**src/rtl/muldiv_sequencer.sv**
```systemverilog
// muldiv_sequencer: iterative signed multiply/divide unit that owns the HI/LO
// register pair. Multiply is shift-add over WIDTH cycles, divide is restoring
// over WIDTH cycles, followed by one sign-correction cycle before HI/LO commit.
module muldiv_sequencer #(
   parameter int         WIDTH  = 32,
   parameter logic [2:0] OP_MUL = 3'd5,
   parameter logic [2:0] OP_DIV = 3'd7
) (
   input  logic             clock,
   input  logic             reset,
   input  logic             start,
   input  logic [2:0]       op,
   input  logic [WIDTH-1:0] in1,
   input  logic [WIDTH-1:0] in2,
   input  logic             hilo_read,
   output logic             busy,
   output logic             stall,
   output logic             done,
   output logic             div_zero,
   output logic [WIDTH-1:0] hi,
   output logic [WIDTH-1:0] lo
);

   localparam int CW = (WIDTH > 1) ? $clog2(WIDTH) : 1;
   localparam logic [CW-1:0] LAST_STEP = CW'(WIDTH - 1);

   localparam logic [1:0] ST_IDLE  = 2'd0;
   localparam logic [1:0] ST_MUL   = 2'd1;
   localparam logic [1:0] ST_DIV   = 2'd2;
   localparam logic [1:0] ST_FIXUP = 2'd3;

   logic [1:0]         r_state;
   logic [CW-1:0]      r_cnt;
   // MUL: {partial product, remaining multiplier bits}; DIV: low half is the
   // dividend shifting out on the left while quotient bits shift in on the right.
   logic [2*WIDTH-1:0] r_acc;
   logic [WIDTH:0]     r_rem;      // restoring-divide partial remainder
   logic [WIDTH-1:0]   r_opb;      // |multiplicand| for MUL, |divisor| for DIV
   logic               r_is_div;
   logic               r_neg_q;    // product / quotient must be negated
   logic               r_neg_r;    // remainder takes the dividend's sign
   logic               r_dz_pend;  // divisor was zero for the op in flight
   logic               r_done;
   logic               r_div_zero;
   logic [WIDTH-1:0]   r_hi;
   logic [WIDTH-1:0]   r_lo;

   logic               w_accept;
   logic [WIDTH-1:0]   w_abs1;
   logic [WIDTH-1:0]   w_abs2;
   logic [WIDTH:0]     w_sum;
   logic [WIDTH:0]     w_shift;
   logic [WIDTH:0]     w_diff;
   logic [2*WIDTH-1:0] w_prod;
   logic [WIDTH-1:0]   w_quot;
   logic [WIDTH-1:0]   w_remv;
   logic [WIDTH-1:0]   w_fix_hi;
   logic [WIDTH-1:0]   w_fix_lo;

   // Request decode and operand magnitudes (most-negative maps to 2^(W-1) unsigned).
   always_comb begin
      w_accept = start && (r_state == ST_IDLE) && ((op == OP_MUL) || (op == OP_DIV));
      w_abs1   = in1[WIDTH-1] ? -in1 : in1;
      w_abs2   = in2[WIDTH-1] ? -in2 : in2;
   end

   // One iteration of the shift-add multiply and of the restoring divide.
   always_comb begin
      w_sum   = {1'b0, r_acc[2*WIDTH-1:WIDTH]} + {1'b0, (r_acc[0] ? r_opb : {WIDTH{1'b0}})};
      w_shift = {r_rem[WIDTH-1:0], r_acc[WIDTH-1]};
      w_diff  = w_shift - {1'b0, r_opb};
   end

   // Sign correction applied in FIXUP; divide-by-zero forces an all-ones quotient.
   always_comb begin
      w_prod = r_neg_q ? -r_acc : r_acc;
      w_quot = r_neg_q ? -r_acc[WIDTH-1:0] : r_acc[WIDTH-1:0];
      w_remv = r_neg_r ? -r_rem[WIDTH-1:0] : r_rem[WIDTH-1:0];
      if (r_is_div) begin
         w_fix_hi = w_remv;
         w_fix_lo = r_dz_pend ? {WIDTH{1'b1}} : w_quot;
      end else begin
         w_fix_hi = w_prod[2*WIDTH-1:WIDTH];
         w_fix_lo = w_prod[WIDTH-1:0];
      end
   end

   // Sequencer: accept, iterate WIDTH steps, correct signs, commit HI/LO.
   always_ff @(posedge clock) begin
      if (reset) begin
         r_state    <= ST_IDLE;
         r_cnt      <= '0;
         r_acc      <= '0;
         r_rem      <= '0;
         r_opb      <= '0;
         r_is_div   <= 1'b0;
         r_neg_q    <= 1'b0;
         r_neg_r    <= 1'b0;
         r_dz_pend  <= 1'b0;
         r_done     <= 1'b0;
         r_div_zero <= 1'b0;
         r_hi       <= '0;
         r_lo       <= '0;
      end else begin
         r_done <= 1'b0;
         case (r_state)
            ST_IDLE: begin
               if (w_accept) begin
                  r_cnt      <= '0;
                  r_rem      <= '0;
                  r_div_zero <= 1'b0;
                  r_neg_q    <= in1[WIDTH-1] ^ in2[WIDTH-1];
                  r_neg_r    <= in1[WIDTH-1];
                  if (op == OP_DIV) begin
                     r_is_div  <= 1'b1;
                     r_dz_pend <= (in2 == '0);
                     r_opb     <= w_abs2;
                     r_acc     <= {{WIDTH{1'b0}}, w_abs1};
                     r_state   <= ST_DIV;
                  end else begin
                     r_is_div  <= 1'b0;
                     r_dz_pend <= 1'b0;
                     r_opb     <= w_abs1;
                     r_acc     <= {{WIDTH{1'b0}}, w_abs2};
                     r_state   <= ST_MUL;
                  end
               end
            end
            ST_MUL: begin
               r_acc <= {w_sum, r_acc[WIDTH-1:1]};
               r_cnt <= r_cnt + 1'b1;
               if (r_cnt == LAST_STEP) begin
                  r_state <= ST_FIXUP;
               end
            end
            ST_DIV: begin
               if (!w_diff[WIDTH]) begin
                  r_rem            <= w_diff;
                  r_acc[WIDTH-1:0] <= {r_acc[WIDTH-2:0], 1'b1};
               end else begin
                  r_rem            <= w_shift;
                  r_acc[WIDTH-1:0] <= {r_acc[WIDTH-2:0], 1'b0};
               end
               r_cnt <= r_cnt + 1'b1;
               if (r_cnt == LAST_STEP) begin
                  r_state <= ST_FIXUP;
               end
            end
            default: begin
               r_hi       <= w_fix_hi;
               r_lo       <= w_fix_lo;
               r_done     <= 1'b1;
               r_div_zero <= r_dz_pend;
               r_state    <= ST_IDLE;
            end
         endcase
      end
   end

   assign busy     = (r_state != ST_IDLE);
   assign stall    = hilo_read & busy;
   assign done     = r_done;
   assign div_zero = r_div_zero;
   assign hi       = r_hi;
   assign lo       = r_lo;

endmodule

```
**config.mk**
```make
export PLATFORM = asap7
export DESIGN_NAME = muldiv_sequencer
export DESIGN_NICKNAME = d
export VERILOG_FILES = /design/src/rtl/muldiv_sequencer.sv
export SDC_FILE = /design/constraint.sdc
export NUM_CORES = 1
export LEC_CHECK = 0
export BUFFER_PORTS_ARGS = -buffer_cell BUFx2_ASAP7_75t_R
export CAP_MARGIN = 30
export CORE_MARGIN = 1.2
export CORE_UTILIZATION = 62
export CORNER = TC
export CTS_BUF_LIST = BUFx16f_ASAP7_75t_R
export DETAILED_ROUTE_END_ITERATION = 6
export PLACE_DENSITY = 0.87
export SLEW_MARGIN = 20
export SYNTH_ARGS = -nofsm -noshare
export SYNTH_HDL_FRONTEND = slang
export SYNTH_SLANG_ARGS = --single-unit
```
**constraint.sdc**
```tcl
# times in ps, capacitances in fF
create_clock -name clock -period 850 [get_ports clock]
set_input_delay 85 -clock clock [delete_from_list [all_inputs] [get_ports clock]]
set_output_delay 85 -clock clock [all_outputs]
set_load 5 [all_outputs]
```
==> results of run 1 <==
synthesized netlist by cell type:
cell type / n / area share
OA222x2: 7 / 0.0044
AOI211x1: 44 / 0.027
OA31x2: 7 / 0.0055
OR4x1: 27 / 0.0098
AO31x2: 1 / 0.00083
INVx1: 210 / 0.033
XNOR2x2: 247 / 0.14
NAND2x1: 96 / 0.030
AOI21x1: 30 / 0.012
OR5x1: 9 / 0.0037
AOI221x1: 3 / 0.0022
OR2x2: 64 / 0.020
AO22x1: 15 / 0.0070
AOI22x1: 4 / 0.0021
OAI22x1: 23 / 0.012
AND5x1: 11 / 0.0046
OA21x2: 126 / 0.046
AO21x1: 201 / 0.063
XOR2x2: 29 / 0.017
NOR3x1: 7 / 0.0040
NOR2x1: 77 / 0.024
OA211x2: 99 / 0.041
AND2x2: 154 / 0.048
AND3x1: 68 / 0.021
AO222x2: 2 / 0.0012
MAJx2: 46 / 0.022
OR3x1: 112 / 0.035
AO221x1: 59 / 0.031
OA22x2: 7 / 0.0036
AND4x1: 44 / 0.016
BUFx2: 206 / 0.054
AO32x1: 56 / 0.023
NAND3x1: 4 / 0.0023
DFFHQNx1: 205 / 0.21
FAx1: 2 / 0.0015
OAI21x1: 45 / 0.019
cell type report:
cell class                      count  area, sq um
Inverter                          210         9.20
Clock buffer                       15         4.81
Tap cell                          156         4.55
Sequential cell                   205         59.8
Multi-Input combinational cell   1726          196
Fill cell                        2273          159
Timing Repair Buffer              156         11.9
Clock inverter                      9         1.24
routing by layer:
metal / part of all wire / global-route usage / wire, um
M4: 0.14 / 0.0434 / 1010
M7: 0.00043 / 0 / 3
M6: 0.00057 / 0 / 4
M2: 0.32 / 0.320 / 2270
M3: 0.50 / 0.301 / 3520
M5: 0.029 / 0.0262 / 205
cell families (layout without fill, tap and decap cells):
| logic type | Yosys count | after routing | share of synthesized area |
|---|---|---|---|
| AOI/OAI and AO/OA | 729 | 729 | 0.301 |
| xor gates and xnor gates | 276 | 276 | 0.158 |
| adders and majority gates | 48 | 48 | 0.0230 |
| buffers and inverters | 416 | 390 | 0.0863 |
| DFF | 205 | 205 | 0.213 |
| and+or+nand+nor | 673 | 673 | 0.219 |
power breakdown:
group          internal (mW)  switching [mW]
Sequential             0.364           0.100
Clock                  0.127           0.117
Combinational          0.426           0.465
worst max path at each step:
stage	to	slack (ps)
after floorplan	r_acc[49]$_SDFFE_PP0P_	182
after global placement	r_acc[62]$_SDFFE_PP0P_	273
after detailed placement	r_acc[62]$_SDFFE_PP0P_	265
after CTS	r_acc[62]$_SDFFE_PP0P_	258
after global routing	r_acc[62]$_SDFFE_PP0P_	240
final	r_acc[62]$_SDFFE_PP0P_	247
critical path, cell delays in order, from the launching register on:
cell	delay [ps]
DFFHQNx3	128
INVx1	124
AND5x1	72
OA31x2	36
AO221x1	31
AO221x1	37
AO32x1	34
AO22x1	36
AO221x1	31
XNOR2x2	38
OAI22x1	12
per-stage QoR:
step	total power [mW]	hold slack, ps	setup slack, ps
finish	1.60	58.3	247
global route	1.64	59.4	240
CTS	1.58	54.7	258
detailed placement	1.35	58.0	265
global placement	1.33	58.4	273
floorplan	1.25	56.4	182
state kept, by name, summed over array words and instances (netlist names), 2 cells and up:
name,flops
r_opb,32
r_cnt,5
lo,32
hi,32
r_state,2
r_acc,64
r_rem,32
==> summary.md, run 1 <==
| Metric | Value |
|---|---|
| Status | `completed` |
| Post-cts hold buffer count | `0` |
| CTS Sinks | `around 210` |
| Register area share after synthesis | `0.213` |
| Largest fanout on the critical path | `43` |
| CP Class | `flop to flop` |
| Post-CTS resize count | `0` |
| Crit path launch | `r_acc[0]$_SDFFE_PP0P_` |
| Leak Pwr | `288 nW` |
| Setup bufs post-CTS | `0` |
| Hold Crit Depth | `1` |
| Max Slew Vio Count | `0` |
| Commonest non-fill, non-tap cell in the layout | `XNOR2x2` |
| CTS buffer count | `14` |
| Max Cap Viol | `0` |
| Synthesized instance count | `~2.3k` |
| Drt drc | `0` |
| Area Overhead vs Synth | `2.69%` |
| Arrival @ worst endpoint | `656 ps` |
| TritonCTS clock tree | `done` |
| Placement Rows | `78` |
| HPWL after DPL | `5250 um` |
| Post-Syn Nets | `approximately 2.4k` |
| GRT overflow | `0` |
| Mapped Avg Cell Area | `0.119 sq um` |
| CORE AREA | `447 sq um` |
| Layout cell share with drive strength beyond 1 | `0.418` |
| Most frequent cells in the layout | `XNOR2x2, INVx1, DFFHQNx1` |
| Vias in the first global route | `roughly 19k` |
| Worst Hold Class | `flop to flop` |
| FF-to-FF setup slack | `247 ps` |
| Period Utilization, post-route | `0.710` |
| Worst reg2reg path startpoint | `r_acc[0]$_SDFFE_PP0P_` |
| Final ANT Viol Nets | `0` |
| Die Y | `23.7 um` |
| I/O Pins | `139` |
| Gpl congestion | `0.627` |
| Clock Skew | `7.50 ps` |
| Clock Tree Buf Depth | `3` |
| Setup violators final | `0` |
| Initial core utilization | `0.627` |
| First-pass GRT wire length | `between 10000 and 15000 um` |
| Placed Instances | `2453` |
| Synth cell types | `36` |
| Worst setup EP type | `flop` |
| Slew HR | `0.250` |
| Mapped cell area | `roughly 280 sq um` |
| Non-Filler Instances | `~2.5k` |
| Nets@finish | `about 2.4k` |
| Worst R2R Path Depth | `10` |
| Worst Tran Pin Value | `240 ps` |
| Routed via count | `22.3k` |
| Total GRT Usage | `0.143` |
| Clock latency at the later pin of the worst-skew pair | `72 ps` |
| Worst-case hold path end point | `hi[2]$_SDFFE_PP0N_` |
| Placed Area | `282 sq um` |
| Final Hold Violating Endpoints | `0` |
| Drt first-iter violations | `between 800 and 900` |
| Largest net degree at the start of global routing | `93` |
| DIE AREA | `560 sq um` |
| Vias/cell | `9.02` |
| CP Data Required Time | `903 ps` |
| Fin crit period | `603 ps` |
| Element type at the critical path start | `flop` |
| Chip width | `between 20 and 25 um` |
| Power density cells | `5560 nW/um^2` |
| Maximum VDD drop | `approximately 4000 uV` |
| Buffers on Ports | `about 140` |
| Max Freq | `1660 MHz` |
| RSZ-0062 raised after global routing | `false` |
| Yosys reg bits | `205` |
| Total negative slack | `0 ps` |
| ANT cells | `0` |
| Root Buffer | `BUFx16f` |
| Layout Utilization | `0.644` |
| Final wirelength | `7010 um` |
| Synth warn | `1` |
| Fin area | `288 sq um` |
| DR WL/cell | `roughly 2.8 um` |
| Total iterations of the first detailed-routing run | `6` |
| R2R Path End | `r_acc[62]$_SDFFE_PP0P_` |
| Worst Hold Launch | `hi[2]$_SDFFE_PP0N_` |
| Clock-pin transition on the worst setup and hold timing paths | `21 ps` |
| Htree depth | `1` |
Power figures use the tool's default switching activity.
==> run 2: changes to the inputs <==
--- a/config.mk
+++ b/config.mk
@@ -5,14 +5,15 @@
 export SDC_FILE = /design/constraint.sdc
 export NUM_CORES = 1
 export LEC_CHECK = 0
+export ABC_AREA = 1
 export BUFFER_PORTS_ARGS = -buffer_cell BUFx2_ASAP7_75t_R
 export CAP_MARGIN = 30
 export CORE_MARGIN = 1.2
-export CORE_UTILIZATION = 62
+export CORE_UTILIZATION = 63
 export CORNER = TC
 export CTS_BUF_LIST = BUFx16f_ASAP7_75t_R
 export DETAILED_ROUTE_END_ITERATION = 6
-export PLACE_DENSITY = 0.87
+export PLACE_DENSITY = 0.88
 export SLEW_MARGIN = 20
 export SYNTH_ARGS = -nofsm -noshare
 export SYNTH_HDL_FRONTEND = slang
==> constraint.sdc (replaced) <==
# times in ps, capacitances in fF
create_clock -name clock -period 580 [get_ports clock]
set_input_delay 58 -clock clock [delete_from_list [all_inputs] [get_ports clock]]
set_output_delay 58 -clock clock [all_outputs]
set_load 5 [all_outputs]
==> run 2 against run 1 <==
Effect of this change: total power grew to 2.7 times the previous value; largest cell class unchanged; die area up 6.9%; routed wire length grew 17%; register-to-register slack worse by 170 ps; maximum frequency up 19%; setup slack got worse by 170 ps; final cell count grew 21%; sequential power rose by 44%.
==> summary.md, run 2 <==
| Metric | Value |
|---|---|
| M3 wire length | `3900 um (+11%)` |
| ANT cells | `0 (unchanged)` |
| Vias/cell | `8.44 (-6.5%)` |
| Root Buffer | `BUFx16f` |
| CP Data Required Time | `640 ps (-262 ps)` |
| Clock power frac | `0.074 (-0.079)` |
| Layout Utilization | `0.657 (+0.0128)` |
| Synth cell types | `44 (+22%)` |
| Synth top cells by count | `INVx1, NAND2x1, AOI21x1` |
| Chip width | `24.5 um (+3.4%)` |
| CTS buffer count | `13 (-1)` |
| Synth warn | `1 (unchanged)` |
| Switching power | `2.27 mW (+230%)` |
| Worst Hold Class | `input port to flop` |
| Drt first-iter violations | `544 (-33%)` |
| Mapped cell area | `307 sq um (+9.4%)` |
| Biggest register | `r_acc` |
| DR WL/cell | `2.74 um (-3.0%)` |
| Total negative slack | `0 ps (unchanged)` |
| Maximum VDD drop | `11200 uV (+180%)` |
| DR WL M4 | `1450 um (+43%)` |
| TritonCTS clock tree | `done` |
| Initial core utilization | `0.638 (+0.0110)` |
| Worst setup EP type | `flop` |
| Clock Tree Buf Depth | `3 (unchanged)` |
| Final wirelength | `8190 um (+17%)` |
| Sequential power share | `0.155 (-0.135)` |
| Commonest non-fill, non-tap cell in the layout | `INVx1` |
| Most frequent cells in the layout | `INVx1, NAND2x1, AOI21x1` |
| Total iterations of the first detailed-routing run | `5 (-1)` |
| Clock-pin transition on the worst setup and hold timing paths | `22 ps (about the same)` |
| Htree depth | `1 (unchanged)` |
| Final Hold Violating Endpoints | `0 (unchanged)` |
| Largest fanout on the critical path | `13 (-70%)` |
| HPWL after DPL | `6550 um (+25%)` |
| Slew HR | `0.0910 (-0.159)` |
| Synth top area cells | `DFFHQNx1, AOI21x1, NAND2x1` |
| Vias in the first global route | `22.2k (+14%)` |
| Switching Fraction | `0.529 (+0.102)` |
| Element type at the critical path start | `flop` |
| Buffers on Ports | `138 (unchanged)` |
| Fin crit period | `505 ps (-98.4 ps)` |
| Register area share after synthesis | `0.195 (-0.0184)` |
| Die Y | `24.5 um (+3.4%)` |
| Total GRT Usage | `0.161 (+0.0185)` |
| Nets@finish | `2890 (+21%)` |
| Synthesized instance count | `2789 (+19%)` |
| CP Class | `flop to flop` |
| Leak Pwr | `305 nW (+5.8%)` |
| Power density cells | `13600 nW/um^2 (+150%)` |
| Final ANT Viol Nets | `0 (unchanged)` |
| Routed via count | `25.2k (+13%)` |
| Status | `completed` |
| Combinational power share | `0.771 (+0.214)` |
| Worst Tran Pin Value | `291 ps (+50.8 ps)` |
| Most numerous cell in the Yosys netlist | `INVx1` |
| Arrival @ worst endpoint | `565 ps (-91 ps)` |
| Post-synth top area share | `0.195 (-0.0184)` |
| CORE AREA | `481 sq um (+7.5%)` |
| Clock latency at the later pin of the worst-skew pair | `73 ps (+2 ps)` |
| Gpl congestion | `0.663 (+5.7%)` |
| Top_reg_cell synth | `DFFHQNx1` |
| Post-Syn Nets | `2862 (+18%)` |
| Layout cell share with drive strength beyond 1 | `0.252 (-0.166)` |
| RSZ-0062 raised after global routing | `false` |
| Period Utilization, post-route | `0.871 (+0.161)` |
| Asr flop ratio synth | `0 (unchanged)` |
| DIE AREA | `599 sq um (+6.9%)` |
| Yosys reg bits | `205 (unchanged)` |
| Largest net degree at the start of global routing | `79 (-15%)` |
| Clock Skew | `9.87 ps (+2.37 ps)` |
| Top cell type by total area after synthesis | `DFFHQNx1` |
| Max Freq | `1980 MHz (+19%)` |
| Mapped Avg Cell Area | `0.110 sq um (-7.9%)` |
| CTS Sinks | `205 (unchanged)` |
| Setup violators final | `0 (unchanged)` |
| Setup bufs post-CTS | `0 (unchanged)` |
| Post-CTS resize count | `0 (unchanged)` |
| Drt drc | `0 (unchanged)` |
| Area Overhead vs Synth | `2.92%` |
| Internal Pwr Total | `2.03 mW (+120%)` |
| Max Slew Vio Count | `0 (unchanged)` |
| First-pass GRT wire length | `12300 um (+17%)` |
| Post-cts hold buffer count | `0 (unchanged)` |
| I/O Pins | `139 (unchanged)` |
| Routed length on M2 | `2550 um (+13%)` |
| GRT overflow | `0 (unchanged)` |
| Max Cap Viol | `0 (unchanged)` |
| Total power | `4.30 mW (+170%)` |
| Max reg flops | `64 (unchanged)` |
| Placement Rows | `81 (+3.8%)` |
[run 2: cell count changes in the layout (fill, tap and decap cells not counted), sizes merged, moves of 105 or more]
cell   change
NOR2     +141
AOI21    +255
INV      +197
NAND2    +217
XNOR2    -192
OAI21    +105
[run 2: per-stage QoR]
step / hold WS, ps / area [sq um] / worst slack (ps) / std cells
6_report: 33.5 / 316 / 75.0 / 2986
5_1_grt: 34.6 / 316 / 64.7 / 2986
4_1_cts: 34.1 / 316 / 91.5 / 2986
3_5_place_dp: 56.6 / 311 / 103 / 2964
3_3_place_gp: 57.2 / 311 / 111 / 2964
2_1_floorplan: 58.7 / 307 / 175 / 2789
[run 2: path summary, 6_finish.rpt]
| check | startpoint | to | slack, ps | cells after the start |
|---|---|---|---|---|
| worst min-delay path | in1[0] | r_opb[0]$_SDFFE_PP0P_ | 33 | 3 |
| worst min register to register | r_is_div$_SDFFE_PP0P_ | r_is_div$_SDFFE_PP0P_ | 59 | 1 |
| worst max-delay path | r_acc[31]$_SDFFE_PP0P_ | r_rem[3]$_SDFFE_PP0P_ | 75 | 14 |
| worst max register to register | r_acc[31]$_SDFFE_PP0P_ | r_rem[3]$_SDFFE_PP0P_ | 75 | 14 |
[run 2: power groups by stage]
stage,sequential [mW],clock [mW],combinational (mW)
floorplan,0.620,0,3.19
global placement,0.680,0,3.27
detailed placement,0.683,0,3.31
CTS,0.669,0.314,3.32
global route,0.670,0.327,3.35
finish,0.669,0.318,3.32
[run 2: kinds of logic (layout without fill, tap and decap cells)]
family	count (synthesis)	after routing	share of synthesized area
compound gates	1002	1002	0.359
fa+ha+maj	4	4	0.00219
buf+inv	552	587	0.0993
xor+xnor	150	150	0.0790
simple gates	876	876	0.266
flops	205	205	0.195
[run 2: routing by layer]
metal | up-vias | global-route usage
M1 | 9262 | -
M5 | 6 | 0.0356
M6 | 0 | 0
M4 | 255 | 0.0522
M2 | 13300 | 0.373
M3 | 2398 | 0.324
M7 | - | 0
[run 2: final cells by class]
type	count	area, sq um
Inverter	405	17.8
Tap cell	162	4.72
Clock inverter	9	0.554
Multi-Input combinational cell	2032	217
Sequential cell	205	59.8
Clock buffer	13	4.17
Fill cell	2378	165
Timing Repair Buffer	160	12.1
[run 2: critical path, stage by stage (launching register included)]
cell and delay (ps):
DFFHQNx1 80, INVx1 34, NOR2x1 29, FAx1 34, NAND2x1 27, AOI21x1 23
NAND2x2 20, AOI21x1 18, OAI21x1 21, NAND3x1 26, NAND2x2 55, BUFx3 63
NAND2x1 20, NAND2x1 20, AOI21x1 12
==> run 3: changes to the inputs <==
--- a/config.mk
+++ b/config.mk
@@ -9,11 +9,11 @@
 export BUFFER_PORTS_ARGS = -buffer_cell BUFx2_ASAP7_75t_R
 export CAP_MARGIN = 30
 export CORE_MARGIN = 1.2
-export CORE_UTILIZATION = 63
+export CORE_UTILIZATION = 48
 export CORNER = TC
 export CTS_BUF_LIST = BUFx16f_ASAP7_75t_R
 export DETAILED_ROUTE_END_ITERATION = 6
-export PLACE_DENSITY = 0.88
+export PLACE_DENSITY = 0.71
 export SLEW_MARGIN = 20
 export SYNTH_ARGS = -nofsm -noshare
 export SYNTH_HDL_FRONTEND = slang
==> run 3 against run 2 <==
Effect of this change: combinational power decreased by 7.5%; clock skew down 3.5 ps; register-to-register slack improved by 18 ps; flip-flop and latch count is the same; sequential share of layout area down 0.16 points; count of clock-buffer cells in the layout grew 2; critical path type unchanged; worst hold slack better by 8.4 ps; via count is 2.5% lower; first-iteration DRC count down 2.0%; critical path depth stayed put; maximum frequency rose by 3.8%.
==> summary.md, run 3 (synthesis gave the netlist of run 2 again) <==
| Metric | Value |
|---|---|
| Total power | `4.07 mW (-5.3%)` |
| Root Buffer | `BUFx16f` |
| Vias in the first global route | `21.8k (-1.5%)` |
| Clock-pin transition on the worst setup and hold timing paths | `16 ps (-5 ps)` |
| Clock latency at the later pin of the worst-skew pair | `70 ps (-3 ps)` |
| Switching power | `2.12 mW (-6.8%)` |
| Total negative slack | `0 ps (unchanged)` |
| HPWL after DPL | `6810 um (+4.0%)` |
| Most frequent cells in the layout | `INVx1, NAND2x1, AOI21x1` |
| DIE AREA | `766 sq um (+28%)` |
| Initial core utilization | `0.485 (-0.154)` |
| Power density cells | `12800 nW/um^2 (-6.1%)` |
| ANT cells | `0 (unchanged)` |
| TritonCTS clock tree | `done` |
| Layout Utilization | `0.503 (-0.154)` |
| Worst R2R Path Depth | `14 (unchanged)` |
| First-pass GRT wire length | `12400 um (+1.1%)` |
| Combinational power share | `0.753 (-0.018)` |
| Placed Area | `313 sq um (+0.68%)` |
| Slowest CP cell | `DFFHQNx1` |
| Final Hold Violating Endpoints | `0 (unchanged)` |
| Final wirelength | `8380 um (+2.3%)` |
| Worst reg2reg path startpoint | `r_acc[31]$_SDFFE_PP0P_` |
| Hold Crit Depth | `4 (+1)` |
| RSZ-0062 raised after global routing | `false` |
| Arrival @ worst endpoint | `536 ps (-29 ps)` |
| CTS Sinks | `205 (unchanged)` |
| CORE AREA | `633 sq um (+32%)` |
| Fin area | `319 sq um (+0.86%)` |
| Layout cell share with drive strength beyond 1 | `0.253 (+0.000883)` |
| M3 wire length | `3990 um (+2.3%)` |
| Slew HR | `0.273 (+0.182)` |
| Setup violators final | `0 (unchanged)` |
| Fin crit period | `487 ps (-18.4 ps)` |
| Placement Rows | `93 (+15%)` |
| Non-Filler Instances | `3059 (+2.4%)` |
| Sequential power share | `0.162 (+0.007)` |
| Post-CTS resize count | `0 (unchanged)` |
| GRT overflow | `0 (unchanged)` |
| Area Overhead vs Synth | `3.81%` |
| Drt drc | `0 (unchanged)` |
| Area occupied by multi-input gates | `217 sq um (unchanged)` |
| Htree depth | `1 (unchanged)` |
| DR WL/cell | `2.74 um (-0.16%)` |
| Worst Hold Launch | `in2[28]` |
| Routed via count | `24.6k (-2.5%)` |
| Gpl congestion | `0.625 (-5.6%)` |
| Max stage delay on crit path | `75 ps (-4 ps)` |
| Chip width | `27.7 um (+13%)` |
| Routed length on M2 | `3060 um (+20%)` |
| Vias/cell | `8.03 (-4.8%)` |
| Status | `completed` |
| Maximum VDD drop | `9060 uV (-19%)` |
| Total GRT Usage | `0.127 (-0.0339)` |
| Period Utilization, post-route | `0.839 (-0.0318)` |
| Max Freq | `2060 MHz (+3.8%)` |
| Element type at the critical path start | `flop` |
| Clock Skew | `6.34 ps (-3.53 ps)` |
| Placed Instances | `3035 (+2.4%)` |
| Buffers on Ports | `138 (unchanged)` |
| Clock power frac | `0.084 (+0.010)` |
| Largest fanout on the critical path | `19 (+6)` |
| DR WL M4 | `1140 um (-21%)` |
| CP top delay family | `simple AND/OR/NAND/NOR gates` |
| Most frequent CP cell | `AOI21x1` |
| I/O Pins | `139 (unchanged)` |
| Fill count | `3321 (+40%)` |
| Biggest register | `r_acc` |
| Switching Fraction | `0.520 (-0.00844)` |
| Total iterations of the first detailed-routing run | `4 (-1)` |
| Worst-case hold path end point | `r_opb[28]$_SDFFE_PP0P_` |
| Max Slew Vio Count | `0 (unchanged)` |
| Worst slack, placed | `111 ps (+7.59 ps)` |
| Worst Tran Pin Value | `233 ps (-58.3 ps)` |
| Setup WS post-layout | `93.5 ps (+18.4 ps)` |
| Clock Tree Buf Depth | `3 (unchanged)` |
| Register area | `59.8 sq um (unchanged)` |
| Max Cap Viol | `0 (unchanged)` |
| CP bufs+invs | `2 (unchanged)` |
| Die Y | `27.7 um (+13%)` |
| Setup bufs post-CTS | `0 (unchanged)` |
| Ordered list of cells on the worst path | `INVx1 -> NOR2x1 -> FAx1 -> NAND2x1 -> AOI21x1 -> NAND2x2 -> AOI21x1 -> OAI21x1 -> NAND3x1 -> NAND2x2 -> BUFx6f -> AOI21x1 -> OAI21x1 -> AOI21x1` |
| Worst Hold Class | `input port to flop` |
| FF-to-FF setup slack | `93 ps (+18 ps)` |
| CP Class | `flop to flop` |
| Post-cts hold buffer count | `0 (unchanged)` |
| Hold slack final | `41.9 ps (+8.45 ps)` |
| Largest net degree at the start of global routing | `73 (-7.6%)` |
| Leak Pwr | `306 nW (+0.32%)` |
| Worst setup EP type | `flop` |
| CTS buffer count | `14 (+1)` |
| Nets@finish | `2891 (+0.035%)` |
| R2R Path End | `r_rem[29]$_SDFFE_PP0P_` |
| Commonest non-fill, non-tap cell in the layout | `INVx1` |
| Drt first-iter violations | `533 (-2.0%)` |
| CP Data Required Time | `629 ps (-11 ps)` |
| Internal Pwr Total | `1.95 mW (-3.6%)` |
| Final ANT Viol Nets | `0 (unchanged)` |
| Max reg flops | `64 (unchanged)` |
-- run 3: worst max path at each step --
| stage | start | end | slack [ps] | cells after the start |
|---|---|---|---|---|
| floorplan | r_acc[31]$_SDFFE_PP0P_ | r_rem[28]$_SDFFE_PP0P_ | 175 | 14 |
| global placement | r_acc[31]$_SDFFE_PP0P_ | r_rem[30]$_SDFFE_PP0P_ | 118 | 14 |
| detailed placement | r_acc[31]$_SDFFE_PP0P_ | r_rem[31]$_SDFFE_PP0P_ | 111 | 14 |
| CTS | r_acc[31]$_SDFFE_PP0P_ | r_rem[29]$_SDFFE_PP0P_ | 104 | 14 |
| global route | r_acc[31]$_SDFFE_PP0P_ | r_rem[29]$_SDFFE_PP0P_ | 79 | 14 |
| finish | r_acc[31]$_SDFFE_PP0P_ | r_rem[29]$_SDFFE_PP0P_ | 93 | 14 |
-- run 3: worst reg2reg max path, delay by kind of cell (launching register included) --
family / cells / stage delay [ps]
simple gates: 5 / 142
flops: 1 / 75
fa+ha+maj: 1 / 39
compound gates: 6 / 121
buf+inv: 2 / 89
-- run 3: power by group through the flow --
stage | logic [mW] | clock network [mW] | registers [mW]
after detailed placement | 3.12 | 0 | 0.678
final | 3.07 | 0.344 | 0.662
after floorplan | 3.19 | 0 | 0.620
after CTS | 3.12 | 0.344 | 0.663
after global routing | 3.15 | 0.356 | 0.665
after global placement | 3.10 | 0 | 0.676
-- run 3: layer usage --
metal | up-vias | track usage
M1 | 9265 | -
M2 | 13300 | 0.304
M3 | 1774 | 0.255
M4 | 187 | 0.0403
M5 | 2 | 0.0191
M6 | 0 | 0
M7 | - | 0
-- run 3: area by class of cell --
type,instances,share of cell area
multi-input cells,2032,0.680
flip-flops and latches,205,0.188
inverters,405,0.0559
repair buffers,160,0.0383
well taps,233,0.0213
clock buffers,15,0.0151
clock inverters,9,0.00160
